--- src/rtl/tl_pkg.sv ---
// Shared constants and word layout for the transaction-layer arbiter slice.
package tl_pkg;

  localparam int unsigned DATA_WIDTH = 10;
  localparam int unsigned NUM_VC     = 4;
  localparam int unsigned DEST_MSB   = 9;
  localparam int unsigned DEST_LSB   = 8;
  localparam int unsigned IDX_W      = 2;

  localparam logic [3:0] STATE_RESET  = 4'b0001;
  localparam logic [3:0] STATE_ACTIVE = 4'b0010;

  typedef struct packed {
    logic [DEST_MSB-DEST_LSB:0] dest;
    logic [DEST_LSB-1:0]        payload;
  } tl_word_t;

endpackage

--- src/rtl/rr_priority_picker.sv ---
// Combinational round-robin picker: first set request at or above rr_ptr, wrapping.
module rr_priority_picker
  import tl_pkg::*;
(
  input  logic [NUM_VC-1:0] req,
  input  logic [IDX_W-1:0]  rr_ptr,
  output logic [NUM_VC-1:0] grant,
  output logic [IDX_W-1:0]  grant_idx
);

  logic [IDX_W-1:0] idx;
  logic             found;

  always_comb begin
    grant     = '0;
    grant_idx = rr_ptr;
    found     = 1'b0;
    idx       = rr_ptr;
    for (int unsigned k = 0; k < NUM_VC; k++) begin
      idx = rr_ptr + IDX_W'(k);
      if (!found && req[idx]) begin
        found      = 1'b1;
        grant[idx] = 1'b1;
        grant_idx  = idx;
      end
    end
  end

endmodule

--- src/rtl/arbitro_rr.sv ---
// Round-robin arbiter draining four FWFT input FIFOs into four output FIFOs by destination.
module arbitro_rr
  import tl_pkg::*;
(
  input  logic                  clk,
  input  logic                  reset_L,
  input  logic [3:0]            state,
  input  logic [NUM_VC-1:0]     fifo_empty,
  input  logic [DATA_WIDTH-1:0] fifo_data0,
  input  logic [DATA_WIDTH-1:0] fifo_data1,
  input  logic [DATA_WIDTH-1:0] fifo_data2,
  input  logic [DATA_WIDTH-1:0] fifo_data3,
  input  logic [NUM_VC-1:0]     out_almost_full,
  output logic [NUM_VC-1:0]     pop,
  output logic [NUM_VC-1:0]     push,
  output logic [DATA_WIDTH-1:0] data_out,
  output logic                  idle
);

  tl_word_t              head [NUM_VC];
  tl_word_t              gnt_word;
  logic                  active;
  logic [NUM_VC-1:0]     req;
  logic [NUM_VC-1:0]     grant;
  logic [IDX_W-1:0]      grant_idx;
  logic                  gnt_any;

  logic [NUM_VC-1:0]     push_d,     push_q;
  logic [DATA_WIDTH-1:0] data_out_d, data_out_q;
  logic [IDX_W-1:0]      rr_ptr_d,   rr_ptr_q;
  logic                  idle_d,     idle_q;

  always_comb begin
    head[0] = tl_word_t'(fifo_data0);
    head[1] = tl_word_t'(fifo_data1);
    head[2] = tl_word_t'(fifo_data2);
    head[3] = tl_word_t'(fifo_data3);
  end

  assign active = (state == STATE_ACTIVE);

  // An input competes only if its head word's destination can accept it.
  always_comb begin
    req = '0;
    for (int unsigned i = 0; i < NUM_VC; i++) begin
      req[i] = active && !fifo_empty[i] && !out_almost_full[head[i].dest];
    end
  end

  rr_priority_picker u_picker (
    .req       (req),
    .rr_ptr    (rr_ptr_q),
    .grant     (grant),
    .grant_idx (grant_idx)
  );

  assign gnt_any  = |grant;
  assign gnt_word = head[grant_idx];
  assign pop      = reset_L ? grant : '0;

  always_comb begin
    push_d     = '0;
    data_out_d = data_out_q;
    rr_ptr_d   = rr_ptr_q;
    idle_d     = active && (&fifo_empty);
    if (gnt_any) begin
      push_d[gnt_word.dest] = 1'b1;
      data_out_d            = DATA_WIDTH'(gnt_word);
      rr_ptr_d              = grant_idx + IDX_W'(1);
    end
  end

  always_ff @(posedge clk or negedge reset_L) begin
    if (!reset_L) begin
      push_q     <= '0;
      data_out_q <= '0;
      rr_ptr_q   <= '0;
      idle_q     <= 1'b0;
    end else begin
      push_q     <= push_d;
      data_out_q <= data_out_d;
      rr_ptr_q   <= rr_ptr_d;
      idle_q     <= idle_d;
    end
  end

  assign push     = push_q;
  assign data_out = data_out_q;
  assign idle     = idle_q;

endmodule

--- config.mk ---
export PLATFORM = asap7
export DESIGN_NAME = arbitro_rr
export DESIGN_NICKNAME = d
export VERILOG_FILES = /design/src/rtl/tl_pkg.sv /design/src/rtl/rr_priority_picker.sv /design/src/rtl/arbitro_rr.sv
export SDC_FILE = /design/constraint.sdc
export NUM_CORES = 1
export LEC_CHECK = 0
export BUFFER_PORTS_ARGS = -buffer_cell BUFx4_ASAP7_75t_R
export CAP_MARGIN = 40
export CORE_ASPECT_RATIO = 1.5
export CORE_UTILIZATION = 47
export CORNER = WC
export CTS_BUF_LIST = BUFx4_ASAP7_75t_R BUFx8_ASAP7_75t_R
export CTS_CLUSTER_DIAMETER = 40
export DETAILED_ROUTE_END_ITERATION = 12
export PLACE_DENSITY = 0.75
export REMOVE_ABC_BUFFERS = 1
export SLEW_MARGIN = 20
export SYNTH_ARGS = -nofsm -noshare
export SYNTH_HDL_FRONTEND = slang
export SYNTH_SLANG_ARGS = --single-unit
--- constraint.sdc ---
# times in ps, capacitances in fF
create_clock -name clk -period 565 [get_ports clk]
set_clock_uncertainty 15 [all_clocks]
set_input_delay 28.25 -clock clk [delete_from_list [all_inputs] [get_ports clk]]
set_output_delay 28.25 -clock clk [all_outputs]
set_load 3 [all_outputs]
==> flow_metrics.tcl, run 1 <==
set metrics [dict create \
    status "completed" \
    vias 2281 \
    seq_area_um2 6.44 \
    via_per_inst 6.03 \
    fin_tns_setup_ps 0 \
    place_congestion 0.559 \
    synth_cells 196 \
    cts_resized 0 \
    clockBufferDepth 2 \
    slew_headroom 0.612 \
    root_buffer "BUFx4" \
    clock_latency_ps 72 \
    seq_area_frac_synth 0.259 \
    track_usage 0.0931 \
    maxCapViolations 0 \
    synth.most_common_cell "INVx1" \
    layout-drive-gt1-share 0.513 \
    cts_tree "built" \
    fillers 281 \
    grt_pass1_wl_um 1040 \
    synth_area_per_cell_um2 0.127 \
    design_area_um2 36.8 \
    critical_path_class "flop to flop" \
    drc_errors 0 \
    wl_m4_um 64 \
    io_pins 73 \
    cp.required_ps 595 \
    fmax_ghz 1.85 \
    synth_top_flop_cell "DFFASRHQNx1" \
    peakVddDrop_mv 3.41 \
    synth_area_leaders "DFFASRHQNx1 (26%), AOI221x1 (7.4%), AOI211x1 (7.0%)" \
    synth_area_um2 24.9 \
    period_minus_slack_ps 541 \
    die_area_um2 86.7 \
    post-route-period-util 0.958 \
    postPlaceCellArea_um2 35.0 \
    antennaDiodeCount 0 \
    syn2layout_area_growth_pct 48.0 \
    initial_core_util 0.489 \
    die_y_um 10.9 \
    worst_pin_slew_ps 124 \
    critical_path.top_delay_family "compound AO/OA/AOI/OAI gates" \
    clock-sinks 17 \
    path_buf_inv 3 \
    die_width_um 7.94 \
    min_path_type "primary input to flop" \
    ff2ff_setup_slack_ps 24 \
    multi_input_area_um2 15.8 \
    dr_wl_m3_um 349 \
    whs_ps 13.5 \
    synth-seq-cells 17 \
    cts_made_buffers 3 \
    core-area_um2 50.9 \
    cts_hold_buf 20 \
    drv_slew 0 \
    clk_pin_slew_ps 30 \
    grt_overflow_total 0 \
    drt_first_pass_iters 3 \
    ys_types 31 \
    drt_iter0_markers 43 \
    cts_max_level 1 \
    crit_path_max_incr_delay_ps 113 \
    end_kind "flop" \
    path_max_fanout 9 \
    wl_um 642 \
    ys_warn_count 1 \
    cpMaxStageDelayCell "DFFASRHQNx1" \
    m2Wirelength_um 203 \
    cpMostUsedCell "BUFx2" \
    critical_path_arrival_ps 571 \
    p_per_area_mw_per_mm2 5280 \
    top_layer "M5" \
    synth_top_area_share 0.259 \
    ys_async_sr_fraction 1.00 \
    first_global_vias 2239 \
    crit_chain "OA211x2, OA21x2, AO221x1, BUFx2, NAND2x1, BUFx6f, AOI211x1, AOI221x1, BUFx2" \
    std_cell_rows 32 \
    fin_nets 369 \
    synth_common_cells "INVx1 (30), DFFASRHQNx1 (17), OA21x2 (17)" \
    grt_max_degree 18 \
    routedWlPerCell_um 1.70 \
    worst_setup_path_start_kind "flop" \
    synth_top_cell_by_area "DFFASRHQNx1" \
    dpl.hpwl_um 531 \
    grt_setup_unrepaired "no" \
    fin_util 0.724 \
    hold_violations 0 \
    leakage_nw 428 \
    place.port_buffers 72 \
    postRouteAntennaNets 0 \
    finalSetupViolCount 0 \
    cts_setup_buffers 0 \
]
sequential cells by signal, indices dropped and copies added, names as in the netlist:
| name | cells |
|---|---|
| push | 4 |
| rr_ptr_q | 2 |
| idle | 1 |
| data_out | 10 |
final timing paths:
| check | to | startpoint | depth (start not counted) |
|---|---|---|---|
| max | data_out[4] | rr_ptr_q[1] | 9 |
| min in group asynchronous | data_out[1] | reset_L | 3 |
| max in group asynchronous | data_out[7] | reset_L | 3 |
| max reg2reg | data_out[4] | rr_ptr_q[1] | 9 |
| min reg2reg | data_out[8] | data_out[8] | 3 |
| min | idle | state[0] | 4 |
layout make-up:
class                      instances  area share
clock buffer                       4      0.0111
inverter                          30      0.0356
multi-input combinational        136       0.429
sequential                        17       0.175
tap                               64      0.0507
tie                               17      0.0202
timing repair buffer             110       0.279
placed cells by master, fill, tap and decap left out, types with 2 or more instances in the layout:
master and count:
AND4x1 5, OAI21x1 12, AOI211x1 10, BUFx6f 2
NOR2x1 9, OAI22x1 2, AND3x1 3, AOI221x1 9
TIEHIx1 17, AOI21x1 2, BUFx2 36, OA211x2 13
NAND2x1 11, OA21x2 17, OR3x1 11, OR5x1 2
BUFx4 76, AND2x2 10, OR2x2 3, DFFASRHQNx1 17
AO22x1 3, INVx1 30, OR4x1 2, AO21x1 5
routing by layer:
layer | GRT usage | vias up
M6 | 0 | 0
M4 | 0.0271 | 22
M5 | 0.0315 | 0
M7 | 0 | -
M2 | 0.172 | 1197
M3 | 0.214 | 133
M1 | - | 929
tightest hold or removal path, delay by kind of cell:
family                 cells  cell delay [ps]
and+or+nand+nor            1               26
buffers and inverters      3               71
per-stage QoR:
| step | setup slack [ps] | total power, mW | std cells |
|---|---|---|---|
| after floorplan | -90.6 | 0.125 | 200 |
| after global placement | 13.2 | 0.167 | 354 |
| after detailed placement | 8.61 | 0.168 | 354 |
| after CTS | 25.3 | 0.194 | 378 |
| after global routing | 5.31 | 0.202 | 378 |
| final | 24.0 | 0.194 | 378 |
power breakdown:
part           switching [mW]  internal (mW)  total [mW]
registers             0.00697         0.0406      0.0477
clock network         0.00873        0.00994      0.0187
logic                  0.0631         0.0645       0.128
total                  0.0788          0.115       0.194
kinds of logic (layout without fill, tap and decap cells):
group,Yosys count,after routing,share of synthesized area
buffers and inverters,42,144,0.104
flip-flops,17,17,0.259
other,1,17,0.00176
AO/OA/AOI/OAI,77,77,0.416
AND/OR/NAND/NOR,59,59,0.219
(Power assumes the default switching activity.)
==> inputs of run 2 (changes only) <==
- ABC_AREA: unset -> 1
- PLACE_DENSITY: 0.75 -> 0.71
- clock period: 565 -> 670 ps (I/O delays scaled with it)
==> run 2 against run 1 <==
  * Via count rose by 24%
  * Count of clock-buffer cells in the layout fell by 1
  * First-iteration DRC count fell by 53%
  * Fmax fell by 15%
  * Hold slack got worse by 1.4 ps
  * Cell count rose by 28%
  * Register-to-register slack improved by 8 ps
  * Non-clock buffer count fell by 14
  * Largest cell class unchanged
==> flow_metrics.tcl, run 2 <==
set metrics [dict create \
    grt_util_m3 0.211 \
    vias 2819 \
    whs_ps 12.2 \
    fmax_ghz 1.57 \
    post-route-period-util 0.952 \
    die_y_um 12.5 \
    m2_usage 0.172 \
    grt_max_degree 18 \
    hold_start "fifo_data1[4]" \
    slew_headroom 0.602 \
    root_buffer "BUFx4" \
    die_area_um2 112 \
    via_per_inst 5.84 \
    seq_area_frac_synth 0.187 \
    synth_top_flop_cell "DFFASRHQNx1" \
    core-area_um2 71.5 \
    cts_made_buffers 3 \
    status "completed" \
    synth_top_area_share 0.187 \
    rr_worst_depth 13 \
    drt_iter0_markers 20 \
    place_ws_ps -1.49 \
    cp.required_ps 705 \
    crit_path_max_incr_delay_ps 124 \
    worst_pin_slew_ps 128 \
    period_minus_slack_ps 638 \
    track_usage 0.0887 \
    drv_slew 0 \
    first_global_vias 2854 \
    cts_max_level 1 \
    worst_setup_path_start_kind "flop" \
    fin_nets 462 \
    end_kind "flop" \
    crit_chain "AND2x2, NOR2x1, INVx2, AOI21x1, NOR2x2, NAND3x1, NAND3x1, BUFx3, AOI21x1, NOR2x1, NOR2x1, OAI21x1, NAND2x1" \
    ff2ff_setup_slack_ps 32 \
    ys_warn_count 1 \
    routedWlPerCell_um 1.57 \
    min_path_type "primary input to flop" \
    rr_startpoint "rr_ptr_q[0]" \
    rr_endpoint "data_out[8]" \
    ys_types 24 \
    synth.most_common_cell "OAI21x1" \
    dpl.cell_count 470 \
    busiest_layer "M3" \
    synth_common_cells "OAI21x1 (55), NOR2x1 (52), AOI21x1 (34)" \
    critical_path_arrival_ps 673 \
    std_cell_rows 38 \
    clock-sinks 17 \
    initial_core_util 0.483 \
    place.port_buffers 72 \
    clockBufferDepth 2 \
    hold_depth 5 \
    clk_pin_slew_ps 34 \
    synth_area_leaders "DFFASRHQNx1 (19%), OAI21x1 (19%), NOR2x1 (13%)" \
    dpl.hpwl_um 669 \
    final_cells 483 \
    synth-seq-cells 17 \
    grt_setup_unrepaired "no" \
    fin_ws_ps 32.2 \
    layout-drive-gt1-share 0.332 \
    grt_pass1_wl_um 1270 \
    io_pins 73 \
    final_common_cell "BUFx4" \
    wl_um 757 \
    cpMostUsedCell "NOR2x1" \
    maxCapViolations 0 \
    synth_top_cell_by_area "DFFASRHQNx1" \
    place_congestion 0.528 \
    drc_errors 0 \
    cpMaxStageDelayCell "DFFASRHQNx1" \
    critical_path_class "flop to flop" \
    synth_area_um2 34.5 \
    die_width_um 9.00 \
    hold_violations 0 \
    synth_area_per_cell_um2 0.114 \
    cts_tree "built" \
    postRouteAntennaNets 0 \
    finalSetupViolCount 0 \
    syn2layout_area_growth_pct 32.3 \
    largest_reg_flops 10 \
    clock_latency_ps 75 \
    use_m4 0.0169 \
    antennaDiodeCount 0 \
    ys_async_sr_fraction 1.00 \
    grt_overflow_total 0 \
    path_max_fanout 9 \
    final_cell_mix "BUFx4 (75), OAI21x1 (55), NOR2x1 (52)" \
    min_to "data_out[4]" \
    synth_cells 303 \
    drt_first_pass_iters 2 \
]
## run 2: cell types whose count changed after synthesis, sizes merged, moves of 5 or more
cell	previous run	this run
AND4	5	0
OAI21	12	55
NAND2	11	43
AOI221	9	0
AO21	5	17
NOR2	9	56
OA211	13	0
OR3	12	0
AOI211	10	0
AOI21	2	34
OA21	17	0
INV	30	41
## run 2: timing repair
action	in CTS	in global routing
hold buffers	4	0
setup buffers	0	5
endpoints found under the hold margin	18	0
gates resized for setup	1	2
endpoints found under the setup margin	6	7
pin swaps	0	1
## run 2: logic make-up after synthesis
kind of cell           Yosys count  synth area share
AO/OA/AOI/OAI                  110             0.360
buffers and inverters           53             0.100
flip-flops                      17             0.187
other                            1           0.00127
AND/OR/NAND/NOR                122             0.351
## run 2: final cells by class
cell class,count,area [um^2]
Timing Repair Buffer,96,9.36
Multi-Input combinational cell,232,24.6
Clock buffer,3,0.306
Tie cell,17,0.744
Sequential cell,17,6.44
Clock inverter,1,0.0875
Fill cell,419,25.8
Inverter,41,1.97
Tap cell,76,2.22
## run 2: how the worst max path moves through the flow
stage	from	endpoint	slack (ps)	depth (start not counted)
CTS	rr_ptr_q[0]	data_out[7]	24	13
global placement	rr_ptr_q[0]	push[1]	12	13
detailed placement	rr_ptr_q[0]	data_out[7]	-1	13
finish	rr_ptr_q[0]	data_out[8]	32	13
global route	rr_ptr_q[0]	data_out[8]	6	13
floorplan	rr_ptr_q[0]	push[1]	-180	12
## run 2: through the flow
| step | TNS (ps) | utilization | area (um^2) |
|---|---|---|---|
| 3_3_place_gp | 0 | 0.624 | 44.6 |
| 5_1_grt | 0 | 0.640 | 45.7 |
| 6_report | 0 | 0.640 | 45.7 |
| 2_1_floorplan | -2134 | - | 33.7 |
| 4_1_cts | 0 | 0.634 | 45.3 |
| 3_5_place_dp | -5.38 | 0.624 | 44.6 |
## run 2: layer usage
metal	wire (um)	vias to the layer above
M1	-	1174
M6	0	0
M3	420	140
M4	61	33
M5	33	0
M7	0	-
M2	241	1472
## run 2: worst max-delay path: cells and delay by family (launching register included)
kind | cells | cell delay (ps)
buffers and inverters | 2 | 82
AOI/OAI and AO/OA | 3 | 82
DFF | 1 | 124
and+or+nand+nor | 8 | 304
Power of run 2 is left out: the tool's default activity adds up to more than one toggle a clock period on the data nets, which glitch-free logic cannot reach.
==> inputs of run 3 (changes only) <==
- CTS_BUF_LIST: BUFx4_ASAP7_75t_R BUFx8_ASAP7_75t_R -> unset
- PLACE_DENSITY: 0.71 -> 0.72
- SYNTH_HIERARCHICAL: unset -> 1
- SYNTH_MINIMUM_KEEP_SIZE: unset -> 0
==> run 3 against run 2 <==
  * Via count down 12%
  * Worst setup slack improved by 1.8 ps
  * Non-clock buffer count up 13
  * Critical path type is now flop to output pin
  * Synthesized area fell by 11%
  * First-iteration DRC count grew 40%
  * Largest cell class unchanged
  * Wire length decreased by 17%
  * Die area down 8.9%
  * Cell count is 6.6% lower
  * Fmax grew 0.28%
  * Cell area shrank 6.8%
  * Count of clock-buffer cells in the layout increased by 1
==> flow_metrics.tcl, run 3 <==
set metrics [dict create \
    status "completed" \
    critical_path.top_delay_family "buffers and inverters" \
    fmax_ghz 1.57 \
    drc_errors 0 \
    cp.required_ps 622 \
    leakage_nw 504 \
    layout-drive-gt1-share 0.427 \
    dr_wl_m3_um 315 \
    track_usage 0.0775 \
    cts_made_buffers 3 \
    end_kind "output pin" \
    fin_nets 434 \
    place.port_buffers 72 \
    worst_setup_path_start_kind "flop" \
    routedWlPerCell_um 1.39 \
    final_cell_mix "BUFx4 (72), NOR2x1 (53), INVx1 (33), OAI21x1 (33), BUFx2 (27)" \
    clockBufferDepth 2 \
    ys_async_sr_fraction 1.00 \
    synth_area_um2 30.8 \
    core-area_um2 63.5 \
    root_buffer "BUFx2" \
    ys_types 29 \
    final_cells 451 \
    drt_first_pass_iters 2 \
    drt_iter0_markers 28 \
    worst_pin_slew_ps 116 \
    synth_top_cell_by_area "DFFASRHQNx1" \
    std_cell_rows 36 \
    synth_cells 262 \
    grt_overflow_total 0 \
    clock-sinks 17 \
    dpl.cell_count 435 \
    cts_tree "built" \
    hold_depth 3 \
    slew_headroom 0.638 \
    finalSetupViolCount 0 \
    path_max_fanout 10 \
    io_pins 73 \
    syn2layout_area_growth_pct 38.5 \
    vias 2493 \
    grt_max_degree 26 \
    largest_reg_flops 10 \
    synth_common_cells "NOR2x1 (53), INVx1 (35), OAI21x1 (33)" \
    synth_top_area_share 0.209 \
    antennaDiodeCount 0 \
    synth_area_leaders "DFFASRHQNx1 (21%), NOR2x1 (15%), OAI21x1 (13%)" \
    path_depth 15 \
    fin_ws_ps 34.0 \
    dpl.hpwl_um 544 \
    min_path_type "primary input to flop" \
    synth-seq-cells 17 \
    peakVddDrop_mv 1.78 \
    crit_chain "INVx2, BUFx6f, NAND2x1, OAI21x1, BUFx2, NOR2x1, NOR2x2, NAND2x2, INVx4, NAND2x2, AND2x4, OAI21x1, BUFx2, AND2x2, BUFx4" \
    synth_top_flop_cell "DFFASRHQNx1" \
    path_buf_inv 6 \
    die_width_um 8.61 \
    synth_area_per_cell_um2 0.117 \
    wl_um 628 \
    synth.most_common_cell "NOR2x1" \
    die_area_um2 102 \
    post-route-period-util 0.949 \
    final_common_cell "BUFx4" \
    clk_pin_slew_ps 47 \
    critical_path_arrival_ps 588 \
    hold_violations 0 \
    drv_slew 0 \
    die_y_um 11.9 \
    maxCapViolations 0 \
    whs_ps 6.95 \
    initial_core_util 0.484 \
    period_minus_slack_ps 636 \
    seq_area_frac_synth 0.209 \
    wl_m4_um 51 \
    critical_path_class "flop to output pin" \
    grt_setup_unrepaired "no" \
    crit_path_max_incr_delay_ps 105 \
    clock_latency_ps 66 \
    first_global_vias 2437 \
    grt_pass1_wl_um 1040 \
    rr_worst_depth 17 \
    postRouteAntennaNets 0 \
    fin_util 0.671 \
    place_ws_ps -7.88 \
    cts_max_level 1 \
    cpMaxStageDelayCell "DFFASRHQNx1" \
    ys_warn_count 33 \
    p_per_area_mw_per_mm2 6640 \
    via_per_inst 5.53 \
    m2Wirelength_um 212 \
    place_congestion 0.530 \
]
[run 3: cell count changes after synthesis, sizes merged, moves of 2 or more]
cell   previous run  this run
OAI21            55        33
AOI21            34        14
OA21              0        15
NAND2            43        31
AO21             17        10
AND3              7         1
NOR2             56        61
AOI22             0         2
[run 3: cell families after synthesis]
group | synth area share
AO/OA/AOI/OAI | 0.291
XOR/XNOR | 0.0109
buffers and inverters | 0.137
flip-flops | 0.209
other | 0.00142
AND/OR/NAND/NOR | 0.351
[run 3: final timing paths]
path / startpoint / endpoint / slack (ps)
setup / recovery: rr_ptr_q[0] / pop[1] / 34
hold / removal: fifo_empty[3] / idle / 7
setup reg to reg: rr_ptr_q[0] / data_out[6] / 37
hold reg to reg: data_out[8] / data_out[8] / 68
max in group asynchronous: reset_L / rr_ptr_q[1] / 585
min in group asynchronous: reset_L / data_out[3] / 18
[run 3: tightest hold or removal path: stages]
cell    delay, ps
BUFx4          34
AND4x1         22
AND2x2         28
[run 3: stage by stage]
stage	cell area, um^2	power, mW	setup TNS, ps
4_1_cts	42.4	0.283	0
2_1_floorplan	29.3	0.204	-2184
3_5_place_dp	41.3	0.268	-34.7
6_report	42.6	0.283	0
3_3_place_gp	41.3	0.266	0
5_1_grt	42.6	0.296	0
[run 3: power breakdown]
| group | internal (mW) | leakage (nW) | switching [mW] | total (mW) |
|---|---|---|---|---|
| registers | 0.0400 | 40.2 | 0.00407 | 0.0441 |
| clock network | 0.00473 | 3.77 | 0.00750 | 0.0122 |
| logic | 0.101 | 460 | 0.126 | 0.227 |
| total | 0.145 | 504 | 0.137 | 0.283 |
[run 3: repair_timing]
action | 4_1_cts | 5_1_grt
hold buffers | 9 | 0
setup buffers | 1 | 3
pin swaps | 0 | 1
endpoints found under the setup margin | 2 | 4
hold endpoints to repair | 24 | 0
gates resized for setup | 1 | 1
[run 3: area by class of cell]
class	count	area, um^2
inverter	42	2.08
sequential	17	6.44
tie	17	0.744
multi-input combinational	190	20.1
tap	72	2.10
clock buffer	4	0.292
fill	377	20.9
timing repair buffer	109	10.9
[run 3: metal layers]
metal,up-vias,track usage,part of all wire
M1,1039,-,-
M2,1298,0.147,0.34
M3,119,0.171,0.50
M4,37,0.0276,0.081
M5,0,0.0306,0.076
M6,0,0,0
M7,-,0,0
